==> src/rtl/spi_pkg.sv <==
// Shared types and helpers for the parametrised SPI master.
package spi_pkg;

  typedef enum logic [1:0] {
    IDLE  = 2'd0,
    LEAD  = 2'd1,
    XFER  = 2'd2,
    TRAIL = 2'd3
  } state_t;

  // SPI modes encoded as {cpol, cpha}
  localparam logic [1:0] MODE0 = 2'b00;
  localparam logic [1:0] MODE1 = 2'b01;
  localparam logic [1:0] MODE2 = 2'b10;
  localparam logic [1:0] MODE3 = 2'b11;

  function automatic int unsigned cs_width(input int unsigned n);
    return (n <= 1) ? 1 : $clog2(n);
  endfunction

endpackage

==> src/rtl/spi_master_param_if.sv <==
// Controller-side handshake bus of the SPI master.
interface spi_master_param_if #(
  parameter int unsigned DATA_W = 8,
  parameter int unsigned DIV_W  = 8,
  parameter int unsigned CS_W   = 2
);
  logic              start;
  logic              cpol;
  logic              cpha;
  logic [DIV_W-1:0]  clk_div;
  logic [CS_W-1:0]   cs_sel;
  logic [DATA_W-1:0] data_wr;
  logic [DATA_W-1:0] data_rd;
  logic              busy;
  logic              done;

  modport master (
    output start, cpol, cpha, clk_div, cs_sel, data_wr,
    input  data_rd, busy, done
  );

  modport slave (
    input  start, cpol, cpha, clk_div, cs_sel, data_wr,
    output data_rd, busy, done
  );
endinterface

==> src/rtl/spi_sclk_gen.sv <==
// Half-period divider and SCLK generator with leading/trailing edge strobes.
module spi_sclk_gen #(
  parameter int unsigned DIV_W = 8
) (
  input  logic             clk,
  input  logic             reset,
  input  logic             enable,
  input  logic             toggle,
  input  logic [DIV_W-1:0] clk_div,
  input  logic             cpol,
  output logic             spi_clk,
  output logic             tick_c,
  output logic             lead_edge_c,
  output logic             trail_edge_c
);

  logic [DIV_W-1:0] cnt;

  // Strobes fire on the same clk edge that moves spi_clk.
  assign tick_c       = enable && (cnt == clk_div);
  assign lead_edge_c  = tick_c && toggle && (spi_clk == cpol);
  assign trail_edge_c = tick_c && toggle && (spi_clk != cpol);

  always_ff @(posedge clk or posedge reset) begin
    if (reset) begin
      cnt     <= '0;
      spi_clk <= 1'b0;
    end else if (!enable) begin
      cnt     <= '0;
      spi_clk <= cpol;
    end else if (tick_c) begin
      cnt <= '0;
      if (toggle) spi_clk <= ~spi_clk;
    end else begin
      cnt <= cnt + DIV_W'(1);
    end
  end

endmodule

==> src/rtl/spi_master_param.sv <==
// Parametrised SPI master: all four modes, runtime divider, multiple chip selects,
// start/busy/done handshake towards the local controller.
module spi_master_param
  import spi_pkg::*;
#(
  parameter int unsigned DATA_W = 8,
  parameter int unsigned DIV_W  = 8,
  parameter int unsigned NUM_CS = 4,
  parameter int unsigned CS_W   = cs_width(NUM_CS)
) (
  input  logic                clk,
  input  logic                reset,
  spi_master_param_if.slave   bus,
  output logic                spi_clk,
  output logic [NUM_CS-1:0]   cs_n,
  output logic                mosi,
  input  logic                miso
);

  localparam int unsigned BIT_W = (DATA_W > 1) ? $clog2(DATA_W) : 1;

  state_t            state;
  logic              cpol_q;
  logic              cpha_q;
  logic [DIV_W-1:0]  clk_div_q;
  logic [DATA_W-1:0] tx_sr;
  logic [DATA_W-1:0] rx_sr;
  logic [BIT_W-1:0]  bit_cnt;
  logic              last_bit;

  logic gen_en_c, gen_toggle_c, gen_cpol_c;
  logic tick_c, lead_edge_c, trail_edge_c;
  logic sample_lead_c, sample_c, shift_c, xfer_end_c;
  logic [1:0] mode_c;

  assign gen_en_c     = (state != IDLE);
  assign gen_toggle_c = (state == XFER);
  // Idle level tracks the live input; during a transfer the latched copy.
  assign gen_cpol_c   = gen_en_c ? cpol_q : bus.cpol;

  spi_sclk_gen #(.DIV_W(DIV_W)) u_sclk (
    .clk          (clk),
    .reset        (reset),
    .enable       (gen_en_c),
    .toggle       (gen_toggle_c),
    .clk_div      (clk_div_q),
    .cpol         (gen_cpol_c),
    .spi_clk      (spi_clk),
    .tick_c       (tick_c),
    .lead_edge_c  (lead_edge_c),
    .trail_edge_c (trail_edge_c)
  );

  assign mode_c        = {cpol_q, cpha_q};
  assign sample_lead_c = (mode_c == MODE0) || (mode_c == MODE2);
  assign sample_c      = sample_lead_c ? lead_edge_c : trail_edge_c;
  // cpha=0 holds the last bit through the final trailing edge.
  assign shift_c       = sample_lead_c ? (trail_edge_c && !last_bit)
                                       : (lead_edge_c && ((mode_c == MODE1) || (mode_c == MODE3)));
  assign xfer_end_c    = trail_edge_c &&
                         (sample_lead_c ? last_bit : (bit_cnt == BIT_W'(DATA_W - 1)));

  always_ff @(posedge clk or posedge reset) begin
    if (reset) begin
      state       <= IDLE;
      cpol_q      <= 1'b0;
      cpha_q      <= 1'b0;
      clk_div_q   <= '0;
      tx_sr       <= '0;
      rx_sr       <= '0;
      bit_cnt     <= '0;
      last_bit    <= 1'b0;
      cs_n        <= '1;
      mosi        <= 1'b0;
      bus.data_rd <= '0;
      bus.busy    <= 1'b0;
      bus.done    <= 1'b0;
    end else begin
      bus.done <= 1'b0;
      case (state)
        IDLE: begin
          if (bus.start) begin
            cpol_q    <= bus.cpol;
            cpha_q    <= bus.cpha;
            clk_div_q <= bus.clk_div;
            bit_cnt   <= '0;
            last_bit  <= 1'b0;
            bus.busy  <= 1'b1;
            state     <= LEAD;
            if (32'(bus.cs_sel) < NUM_CS) cs_n <= ~(NUM_CS'(1) << bus.cs_sel);
            if (!bus.cpha) begin
              mosi  <= bus.data_wr[DATA_W-1];
              tx_sr <= {bus.data_wr[DATA_W-2:0], 1'b0};
            end else begin
              tx_sr <= bus.data_wr;
            end
          end
        end
        LEAD: begin
          if (tick_c) state <= XFER;
        end
        XFER: begin
          if (sample_c) begin
            rx_sr <= {rx_sr[DATA_W-2:0], miso};
            if (bit_cnt == BIT_W'(DATA_W - 1)) last_bit <= 1'b1;
            else                               bit_cnt  <= bit_cnt + BIT_W'(1);
          end
          if (shift_c) begin
            mosi  <= tx_sr[DATA_W-1];
            tx_sr <= {tx_sr[DATA_W-2:0], 1'b0};
          end
          if (xfer_end_c) state <= TRAIL;
        end
        TRAIL: begin
          if (tick_c) begin
            cs_n        <= '1;
            bus.data_rd <= rx_sr;
            bus.done    <= 1'b1;
            bus.busy    <= 1'b0;
            state       <= IDLE;
          end
        end
        default: state <= IDLE;
      endcase
    end
  end

endmodule

==> src/flat_wrapper.sv <==
// flat-port wrapper written by rule: the top's interface ports become plain ports
module spi_master_param_flat import spi_pkg::*;
#(
  parameter int unsigned DATA_W = 8,
  parameter int unsigned DIV_W  = 8,
  parameter int unsigned NUM_CS = 4,
  parameter int unsigned CS_W   = cs_width(NUM_CS)
)
  (clk, reset, spi_clk, cs_n, mosi, miso, bus_start, bus_cpol, bus_cpha, bus_clk_div, bus_cs_sel, bus_data_wr, bus_data_rd, bus_busy, bus_done);
  spi_master_param_if #(.DATA_W(DATA_W), .DIV_W(DIV_W), .CS_W(CS_W)) bus_i ();
  input  logic clk;
  input  logic reset;
  output logic spi_clk;
  output logic [NUM_CS-1:0] cs_n;
  output logic mosi;
  input  logic miso;
  input wire logic [$bits(bus_i.start)-1:0] bus_start;
  input wire logic [$bits(bus_i.cpol)-1:0] bus_cpol;
  input wire logic [$bits(bus_i.cpha)-1:0] bus_cpha;
  input wire logic [$bits(bus_i.clk_div)-1:0] bus_clk_div;
  input wire logic [$bits(bus_i.cs_sel)-1:0] bus_cs_sel;
  input wire logic [$bits(bus_i.data_wr)-1:0] bus_data_wr;
  output wire logic [$bits(bus_i.data_rd)-1:0] bus_data_rd;
  output wire logic [$bits(bus_i.busy)-1:0] bus_busy;
  output wire logic [$bits(bus_i.done)-1:0] bus_done;
  assign bus_i.start = bus_start;
  assign bus_i.cpol = bus_cpol;
  assign bus_i.cpha = bus_cpha;
  assign bus_i.clk_div = bus_clk_div;
  assign bus_i.cs_sel = bus_cs_sel;
  assign bus_i.data_wr = bus_data_wr;
  assign bus_data_rd = bus_i.data_rd;
  assign bus_busy = bus_i.busy;
  assign bus_done = bus_i.done;
  spi_master_param #(.DATA_W(DATA_W), .DIV_W(DIV_W), .NUM_CS(NUM_CS), .CS_W(CS_W)) u_core (.clk(clk), .reset(reset), .bus(bus_i), .spi_clk(spi_clk), .cs_n(cs_n), .mosi(mosi), .miso(miso));
endmodule
==> config.mk <==
export PLATFORM = ihp-sg13g2
export DESIGN_NAME = spi_master_param_flat
export DESIGN_NICKNAME = d
export VERILOG_FILES = /design/src/rtl/spi_pkg.sv /design/src/rtl/spi_master_param_if.sv /design/src/rtl/spi_sclk_gen.sv /design/src/rtl/spi_master_param.sv /design/src/flat_wrapper.sv
export SDC_FILE = /design/constraint.sdc
export NUM_CORES = 1
export LEC_CHECK = 0
export BUFFER_PORTS_ARGS = -buffer_cell sg13g2_buf_2
export CORE_ASPECT_RATIO = 1.2
export CORE_MARGIN = 24
export CORE_UTILIZATION = 57
export CTS_CLUSTER_DIAMETER = 100
export DETAILED_ROUTE_END_ITERATION = 7
export PLACE_DENSITY = 0.79
export RECOVER_POWER = 100
export SETUP_SLACK_MARGIN = 0.2
export SYNTH_ARGS = -nofsm -noshare
export SYNTH_HDL_FRONTEND = slang
export SYNTH_HIERARCHICAL = 1
export SYNTH_SLANG_ARGS = --single-unit
export TNS_END_PERCENT = 1
==> constraint.sdc <==
create_clock -name clk -period 1.8 [get_ports clk]
set_input_delay 0.18 -clock clk [delete_from_list [all_inputs] [get_ports clk]]
set_output_delay 0.18 -clock clk [all_outputs]
set_load 0.01 [all_outputs]
Yosys cells after proc, flatten, opt, wreduce, memory -nomap -nowiden. Cells that the tools add are included.

Bits in registers: 56. Latch bits: 0. Memory bits (writable): 0. ROM bits: 0. Word-level logic and storage cells: 104. Memories kept: 0.

Add/sub/neg operators: 2. Multipliers: 0. Div/mod/pow operators: 0. Magnitude comparators: 0. Eq/ne operators: 21. Shifts and indexed selects: 1. Mux-type cells: 38. Bitwise operators: 2. Reduce and logical (&&, ||, !) cells: 25.

Operators by type and width (number): $mux W8 (5); $mux W1 (17); $pmux W8 S2 (1); $reduce_and A4 Y1 (4); $ne A2 B2 Y1 const B (7); $mux W3 (3); $add A8 B1 Y8 const B (1); $eq A2 B2 Y1 const B (4); $eq A8 B8 Y1 (1); $mux W2 (4); $mux W4 (2); $ne A2 B1 Y1 const B (4); $pmux W2 S4 (1); $pmux W4 S2 (1); $reduce_and A2 Y1 (4); $logic_and A1 B1 Y1 (7); $pmux W1 S2 (3); $pmux W3 S2 (1); $reduce_and A3 Y1 (2); $reduce_bool A2 Y1 (3); $eq A2 B1 Y1 const B (2); $logic_not A2 Y1 (2); $not A4 Y4 (1); $shl A1 B2 Y4 const A (1); 7 further kinds (8).

Logic depth before layout (Yosys ltp). Gate-level depths: netlist of run 1.

Depth after elaboration: 8. Mapped depth: 11. Mapped depth without buffers: 10.

Hierarchy. Netlist of run 1, hierarchy kept.

By module, submodules not included: spi_master_param (instances 1, cells an instance 184, area an instance 3937.2 µm², sequential area each 2302.5 µm²); spi_sclk_gen (instances 1, cells an instance 62, area an instance 1001.5 µm², sequential area each 440.9 µm²).

Worst setup path after synthesis of run 1. Ideal clock, no wire load.

Path kind: register -> register. From: reg u_core.state[1]. To: reg u_core.rx_sr[4]. Setup time: 0.122 ns. Arrival: 1.421 ns. Data required time: 1.678 ns. Setup slack: 0.257 ns. Stages on the path, launching flop included: 11. Path buffers: 1. Period minus slack after synthesis: 1.543 ns. Cells stage by stage: dfrbpq_1 > buf_8 > nor2_2 > inv_1 > nand3_1 > nor4_2 > nand2_1 > nor2b_1 > mux2_1 > and2_1 > mux2_1.

Cells in the longest elaborated chain, start to end: 6.

RTL lines: start, declared (RTL line spi_master_param.sv:22) `state_t state;`; start signal, assigned (RTL line spi_master_param.sv:65) `state <= IDLE;`; start signal, assigned (RTL line spi_master_param.sv:89) `state <= LEAD;`; start signal, assigned (RTL line spi_master_param.sv:100) `if (tick_c) state <= XFER;`; $reduce_bool A2 Y1 (RTL line spi_master_param.sv:36) `assign gen_en_c = (state != IDLE);`; net u_core.gen_en_c (RTL line spi_master_param.sv:31) `logic gen_en_c, gen_toggle_c, gen_cpol_c;`; $logic_and A1 B1 Y1 (RTL line spi_sclk_gen.sv:20) `assign tick_c = enable && (cnt == clk_div);`; net u_core.tick_c (RTL line spi_master_param.sv:32) `logic tick_c, lead_edge_c, trail_edge_c;`; $logic_and A1 B1 Y1 (2 in series) (RTL line spi_sclk_gen.sv:22) `assign trail_edge_c = tick_c && toggle && (spi_clk != cpol);`; net u_core.trail_edge_c (RTL line spi_master_param.sv:32); $mux W1 (RTL line spi_master_param.sv:56) `assign sample_c = sample_lead_c ? lead_edge_c : trail_edge_c;`; $reduce_and A2 Y1 (no source line); end signal, assigned (RTL line spi_master_param.sv:104) `rx_sr <= {rx_sr[DATA_W-2:0], miso};`; end, declared (RTL line spi_master_param.sv:27) `logic [DATA_W-1:0] rx_sr;`.

The timed path passes the listed nets, and every way through them passes these cells. A chain may end at the register's enable or synchronous reset.

Final worst setup path of run 1.
From: reg u_core.state[0]. To: reg u_core.tx_sr[1].

Cells in the longest elaborated chain, start to end: 8.

RTL lines: $reduce_bool A2 Y1 (RTL line spi_master_param.sv:36); $mux W1 (RTL line spi_master_param.sv:39) `assign gen_cpol_c = gen_en_c ? cpol_q : bus.cpol;`; net u_core.gen_cpol_c (RTL line spi_master_param.sv:31); $ne A1 B1 Y1 (RTL line spi_sclk_gen.sv:22); $logic_and A1 B1 Y1 (RTL line spi_sclk_gen.sv:22); net u_core.trail_edge_c (RTL line spi_master_param.sv:32); $logic_and A1 B1 Y1 (RTL line spi_master_param.sv:58) `assign shift_c = sample_lead_c ? (trail_edge_c && !last_bit)`; $mux W1 (RTL line spi_master_param.sv:58); $ne A2 B1 Y1 (no source line); $reduce_and A3 Y1 (no source line); end signal, assigned (RTL line spi_master_param.sv:93) `tx_sr <= {bus.data_wr[DATA_W-2:0], 1'b0};`; end signal, assigned (RTL line spi_master_param.sv:95) `tx_sr <= bus.data_wr;`; end signal, assigned (RTL line spi_master_param.sv:110) `tx_sr <= {tx_sr[DATA_W-2:0], 1'b0};`; end, declared (RTL line spi_master_param.sv:26) `logic [DATA_W-1:0] tx_sr;`.

The timed path passes the listed nets, and every way through them passes these cells.

==> results of run 1 <==
per-layer routing:
metal | track usage [%] | vias to the layer above | routed length, um
Metal3 | 7.998 | 24 | 3145
Metal5 | 0 | - | 0
Metal2 | 15.66 | 821 | 4510
Metal4 | 0 | 0 | 96
Metal1 | - | 1026 | -
power breakdown:
part | switching (uW) | total [uW] | internal, uW
combinational | 297 | 680 | 384
clock | 237 | 421 | 184
sequential | 139 | 2250 | 2110
cells in the mapped netlist (all sizes together):
cell type,number,area (sq um)
a21o,2,25.40
inv,11,61.69
xnor2,8,116.1
nand4,4,43.55
dfrbpq,56,2743
nor2,15,112.5
nand2,19,145.2
a22oi,2,21.70
and2,3,27.22
a221oi,1,14.52
and3,2,25.40
o21ai,12,108.9
nand3b,3,38.10
xor2,6,87.09
nand2b,16,156.0
mux2,39,720.3
nor3,3,27.22
a21oi,9,81.65
nand3,13,117.9
and4,1,14.52
nor2b,10,90.72
nor4,1,21.77
or2,2,19.96
buf,8,117.9
worst paths after layout:
| kind | depth (start not counted) | end | slack (ps) |
|---|---|---|---|
| min | 2 | u_core/rx_sr[0] | 140 |
| max | 8 | u_core/tx_sr[1] | 200 |
| max in group asynchronous | 4 | u_core/bus.data_rd[3] | 1050 |
| min reg2reg | 2 | u_core/cs_n[1] | 290 |
| min in group asynchronous | 2 | u_core/clk_div_q[6] | 220 |
| max reg2reg | 8 | u_core/tx_sr[1] | 200 |
per-stage QoR:
| step | util, % | cells | setup WS, ps |
|---|---|---|---|
| 6_report | 65.82 | 315 | 198.2 |
| 5_1_grt | 65.82 | 315 | 112.6 |
| 2_1_floorplan | - | 246 | 256.9 |
| 4_1_cts | 65.47 | 307 | 217.6 |
| 3_3_place_gp | 63.71 | 297 | 201.0 |
| 3_5_place_dp | 63.71 | 297 | 110.9 |
final cells by class:
type	count	area [sq um]	share of cell area [%]
clock buffers	9	130.6	2.377
multi-input cells	171	2010	36.58
repair buffers	68	537.1	9.772
inverters	11	63.50	1.155
flip-flops and latches	56	2754	50.12
what timing repair did:
action	CTS	global route
pin swaps	1	5
resized for setup	4	9
setup buffers	1	8
setup endpoints to repair	20	29
registers in the layout (all words and copies together) (netlist names), 2 cells and up:
register            flops
u_core/bus.data_rd      8
u_core/clk_div_q        8
u_core/rx_sr            8
u_core/tx_sr            8
u_core/u_sclk/cnt       8
u_core/cs_n             4
u_core/bit_cnt          3
u_core/state            2
logic make-up after synthesis:
| group | share of synthesized area, % |
|---|---|
| multiplexers | 14.59 |
| flip-flops | 55.55 |
| buffers and inverters | 3.637 |
| XOR/XNOR | 4.115 |
| AND/OR/NAND/NOR | 17.01 |
| AO/OA/AOI/OAI | 5.105 |
==> results.py, run 1 <==
metrics = {
    "run_status": {
        "run_status": "complete, no violations",
    },
    "global_route": {
        "grt_antenna_before_repair": 0,
        "grt_use_total_pct": 5.667,
        "grt_first_pass_wirelength_mm": 12.30,
        "grt_pass1_vias": 1955,
        "maximum_number_of_pins_on_one_net_before_global_route_repair": 9,
        "global_route.overflow_total": 0,
    },
    "logic_synthesis": {
        "synth_cell_types": 33,
        "synthesized_cell_area_sq_um": 4939,
        "yosysWarnings": 5,
        "ys_seq_elements": 56,
        "post_synth.cell_area_avg_sq_um": 20.08,
        "synthesized_instance_count": 246,
        "synth-seq-area-share_pct": 55.55,
        "synth_nets": 270,
    },
    "clock_network": {
        "clk_pin_slew_ps": 50,
        "cts_sinks": 56,
        "clock-root-buffer": "sg13g2_buf_4",
        "clk_path_buf_depth": 2,
        "cts_hold_repair.buffers": 0,
        "htreeDepth": 3,
        "clk-insertion-delay-late_ps": 230,
        "cts_made_buffers": 9,
        "cts_tree": "done",
    },
    "critical_path": {
        "cp.required_ps": 1920,
        "cp.buffers_inverters": 1,
        "worstSetupEndpointType": "flip-flop",
        "cell_chain_of_the_critical_path": "nor2_1 > mux2_1 > xor2_1 > nor2b_2 > a221oi_1 > nand2b_1 > buf_2 > mux2_1",
        "worst_setup_path_category": "reg -> reg",
        "worst_path_most_repeated_cell": "sg13g2_mux2_1",
        "setup.worst_path.start_class": "flip-flop",
        "crit_fanout": 8,
        "timing.rr.start": "u_core/state[0]",
        "critPathSlowestCell": "sg13g2_mux2_1",
        "critPathTopFamily": "multiplexers",
        "cp_data_arrival_time_ps": 1720,
        "cp-startpoint": "u_core/state[0]",
        "max_stage_delay_ps": 230,
    },
    "sta": {
        "final_worst_path_period_share_pct": 88.99,
        "fanout_violations": 0,
        "final-setup-viol-count": 0,
        "unrepaired_setup_endpoints_after_global_routing": "yes",
        "worst_clock_skew_ps": 4.817,
        "report.final.hold_viol_count": 0,
        "setup_total_negative_slack_ps": 0,
        "maxClockFrequency_ghz": 0.6243,
        "hold_slack_ps": 136.6,
        "slew_viol_final": 0,
        "timing.final.crit_period_ps": 1602,
        "slew-limit-headroom_pct": 90.20,
        "worst_pin_slew_ps": 245.7,
    },
    "cells_and_area": {
        "leading_cell_type_in_the_layout_fill_and_taps_excluded": "sg13g2_dfrbpq_1",
        "count_of_antenna_diodes_in_the_layout": 0,
        "area_growth_pct": 11.28,
        "stdcell_area_sq_um": 5496,
        "mostFrequentLayoutCells": "sg13g2_dfrbpq_1 (50), sg13g2_buf_1 (44), sg13g2_mux2_1 (31)",
        "final_layout_size_suffix_gt1_share_pct": 17.46,
        "final_net_count": 341,
        "fillers": 421,
    },
    "routing": {
        "drt_first_iter_violations": 141,
        "detail-route-antenna-nets": 0,
        "routed-via-count": 1871,
        "drc_errors": 0,
        "avgViaCountPerCell": 5.940,
        "route.detailed.wl_per_inst_um": 24.61,
        "drtPass1Iterations": 4,
        "finalWirelength_mm": 7.752,
    },
    "placed_design": {
        "globalplace.congestion": 0.4947,
        "buffer_ports.inserted": 39,
        "place_area_sq_um": 5320,
        "place.detailed.hpwl_mm": 6.112,
    },
    "die": {
        "placementRows": 26,
        "dieArea_sq_um": 19940,
        "chipHeight_um": 150.0,
        "die_width_um": 133.0,
        "design.core.area_sq_um": 8350,
        "start_util_pct": 59.15,
        "num_io_pins": 40,
        "tap-cell-count": 0,
    },
    "pwr": {
        "vdd.ir_drop.worst_mv": 3.764,
        "tot_pwr_uw": 3351,
        "power_density_nw_per_um2": 609.6,
        "total_leakage_power_uw": 0.2056,
    },
    "worst_hold_path": {
        "hold_class": "in -> reg",
        "holdCritStartpoint": "miso",
    },
    "job": {
        "maxCapViolations": 0,
    },
}
No activity file was read; power rests on OpenSTA's default activity.
==> run 2, diff against run 1 <==
--- a/config.mk
+++ b/config.mk
@@ -8,2 +8,3 @@
 export BUFFER_PORTS_ARGS = -buffer_cell sg13g2_buf_2
+export CAP_MARGIN = 5
 export CORE_ASPECT_RATIO = 1.2
==> constraint.sdc (replaced) <==
create_clock -name clk -period 1.8 [get_ports clk]
set_input_delay 0 -clock clk [delete_from_list [all_inputs] [get_ports clk]]
set_output_delay 0 -clock clk [all_outputs]
set_load 0.01 [all_outputs]
==> run 2 against run 1 <==
  * Combinational power rose by 2%
  * Global-route usage is 0.13 points higher
  * Highest routed layer unchanged
  * Fmax fell by 0.45%
  * Die area unchanged
  * Flip-flop and latch count stayed put
  * First-iteration DRC count unchanged
  * Register-to-register slack about the same
  * Largest cell class unchanged
  * Cell count is 4.1% higher
  * Largest power group unchanged
  * Sequential share of layout area is 1.9 points lower
==> results.py, run 2 (synthesized netlist as in run 1, its figures left out) <==
metrics = {
    "run_status": {
        "run_status": "complete, no violations",
    },
    "critical_path": {
        "setup.worst_path.start_class": "flip-flop",
        "max_stage_delay_ps": 230,
        "cp.required_ps": 1920,
        "worst_setup_path_category": "reg -> reg",
        "crit_fanout": 8,
        "worstSetupEndpointType": "flip-flop",
        "timing.rr.start": "u_core/state[0]",
        "worst_path_most_repeated_cell": "sg13g2_mux2_1",
        "cp-startpoint": "u_core/state[0]",
        "cell_chain_of_the_critical_path": "nor2_1 > mux2_1 > xor2_1 > nor2b_2 > a221oi_1 > nand2b_1 > buf_2 > mux2_1",
        "critPathSlowestCell": "sg13g2_mux2_1",
        "cp_data_arrival_time_ps": 1730,
    },
    "clock_network": {
        "clk_path_buf_depth": 2,
        "cts_sinks": 56,
        "clk_pin_slew_ps": 50,
        "clock-root-buffer": "sg13g2_buf_4",
        "htreeDepth": 3,
        "clk-insertion-delay-late_ps": 230,
        "cts_tree": "done",
        "cts_made_buffers": 9,
    },
    "global_route": {
        "grt_use_total_pct": 5.795,
        "maximum_number_of_pins_on_one_net_before_global_route_repair": 9,
        "global_route.overflow_total": 0,
        "grt_antenna_before_repair": 0,
        "grt_first_pass_wirelength_mm": 12.61,
        "grt_pass1_vias": 2008,
    },
    "die": {
        "die_width_um": 133.0,
        "tap-cell-count": 0,
        "placementRows": 26,
        "start_util_pct": 59.15,
        "dieArea_sq_um": 19940,
        "num_io_pins": 40,
        "design.core.area_sq_um": 8350,
        "chipHeight_um": 150.0,
    },
    "routing": {
        "metal3_length_mm": 3.132,
        "drt_first_iter_violations": 141,
        "routed-via-count": 1928,
        "metal4RoutedLength_um": 89,
        "sum_of_routed_wire_segments_on_metal2_mm": 4.724,
        "avgViaCountPerCell": 5.878,
        "drtPass1Iterations": 4,
        "detail-route-antenna-nets": 0,
        "finalWirelength_mm": 7.946,
        "drc_errors": 0,
        "top_layer_used": "Metal4",
        "route.detailed.wl_per_inst_um": 24.23,
    },
    "placed_design": {
        "buffer_ports.inserted": 39,
        "globalplace.congestion": 0.4947,
        "place.detailed.hpwl_mm": 6.112,
    },
    "cells_and_area": {
        "leading_cell_type_in_the_layout_fill_and_taps_excluded": "sg13g2_dfrbpq_1",
        "count_of_antenna_diodes_in_the_layout": 0,
        "final_core_util_pct": 68.36,
        "mostFrequentLayoutCells": "sg13g2_dfrbpq_1 (50), sg13g2_buf_1 (44), sg13g2_mux2_1 (31)",
        "area_growth_pct": 15.58,
        "final_layout_size_suffix_gt1_share_pct": 16.77,
        "final_net_count": 354,
        "fillers": 402,
    },
    "worst_hold_path": {
        "hold_class": "in -> async",
    },
    "pwr": {
        "total_leakage_power_uw": 0.1981,
        "switching_share_pct": 20.08,
        "share_seq_of_total_power_pct": 66.8,
        "power_density_nw_per_um2": 590.5,
        "net-switching-power_uw": 676.7,
        "internal_power_uw": 2693,
        "clock_power_share_pct": 12.5,
        "power.share.combinational_pct": 20.7,
        "vdd.ir_drop.worst_mv": 3.534,
    },
    "sta": {
        "report.final.hold_viol_count": 0,
        "unrepaired_setup_endpoints_after_global_routing": "yes",
        "timing.final.crit_period_ps": 1609,
        "final-setup-viol-count": 0,
        "slew_viol_final": 0,
        "setup_total_negative_slack_ps": 0,
        "hold_slack_ps": 37.76,
        "worst_pin_slew_ps": 243.4,
        "worst_clock_skew_ps": 4.629,
        "fanout_violations": 0,
        "slew-limit-headroom_pct": 90.29,
        "maxClockFrequency_ghz": 0.6215,
        "final_worst_path_period_share_pct": 89.39,
    },
    "job": {
        "maxCapViolations": 0,
    },
}
## run 2: path summary, 6_finish.rpt
kind	depth (start not counted)	slack, ps	end
setup reg to reg	8	190	u_core/tx_sr[1]
hold reg to reg	2	290	u_core/cs_n[1]
min in group clk	3	40	u_core/tx_sr[0]
max in group asynchronous	4	1220	u_core/rx_sr[1]
setup / recovery	8	190	u_core/tx_sr[1]
hold / removal	2	40	u_core/clk_div_q[6]
## run 2: worst max-delay path: cells and delay by family, from the launching register on
kind	cells	cell delay, ps
AND/OR/NAND/NOR	3	420
multiplexers	2	420
buffers and inverters	1	150
XOR/XNOR	1	130
flip-flops	1	220
AO/OA/AOI/OAI	1	160
## run 2: power by group through the flow
stage	logic, uW	registers, uW	clock network (uW)
finish	697	2250	421
global route	777	2280	482
CTS	670	2250	434
detailed placement	638	2270	0
global placement	616	2270	0
floorplan	527	2230	0
## run 2: area by class of cell
type | instances | area [sq um] | area share, %
multi-input cells | 171 | 2010 | 35.22
clock buffers | 9 | 130.6 | 2.289
repair buffers | 81 | 749.3 | 13.13
inverters | 11 | 63.50 | 1.113
flip-flops and latches | 56 | 2754 | 48.25
## run 2: metrics by stage
stage	setup WS, ps	area (sq um)	cells	power, uW
6_report	191.0	5708	328	3370
5_1_grt	103.9	5708	328	3538
4_1_cts	217.6	5679	320	3359
3_5_place_dp	110.9	5320	297	2912
3_3_place_gp	201.0	5320	297	2883
2_1_floorplan	256.9	4939	246	2757
## run 2: routing by layer
| metal | vias up | GRT usage [%] |
|---|---|---|
| Metal2 | 847 | 16.04 |
| Metal5 | - | 0 |
| Metal4 | 0 | 0 |
| Metal3 | 25 | 8.158 |
| Metal1 | 1056 | - |
## run 2: repair_timing
item | 4_1_cts | 5_1_grt
setup buffers | 1 | 8
endpoints found under the hold margin | 14 | 0
endpoints found under the setup margin | 20 | 29
pin swaps | 1 | 5
hold buffers | 13 | 0
resized for setup | 4 | 10
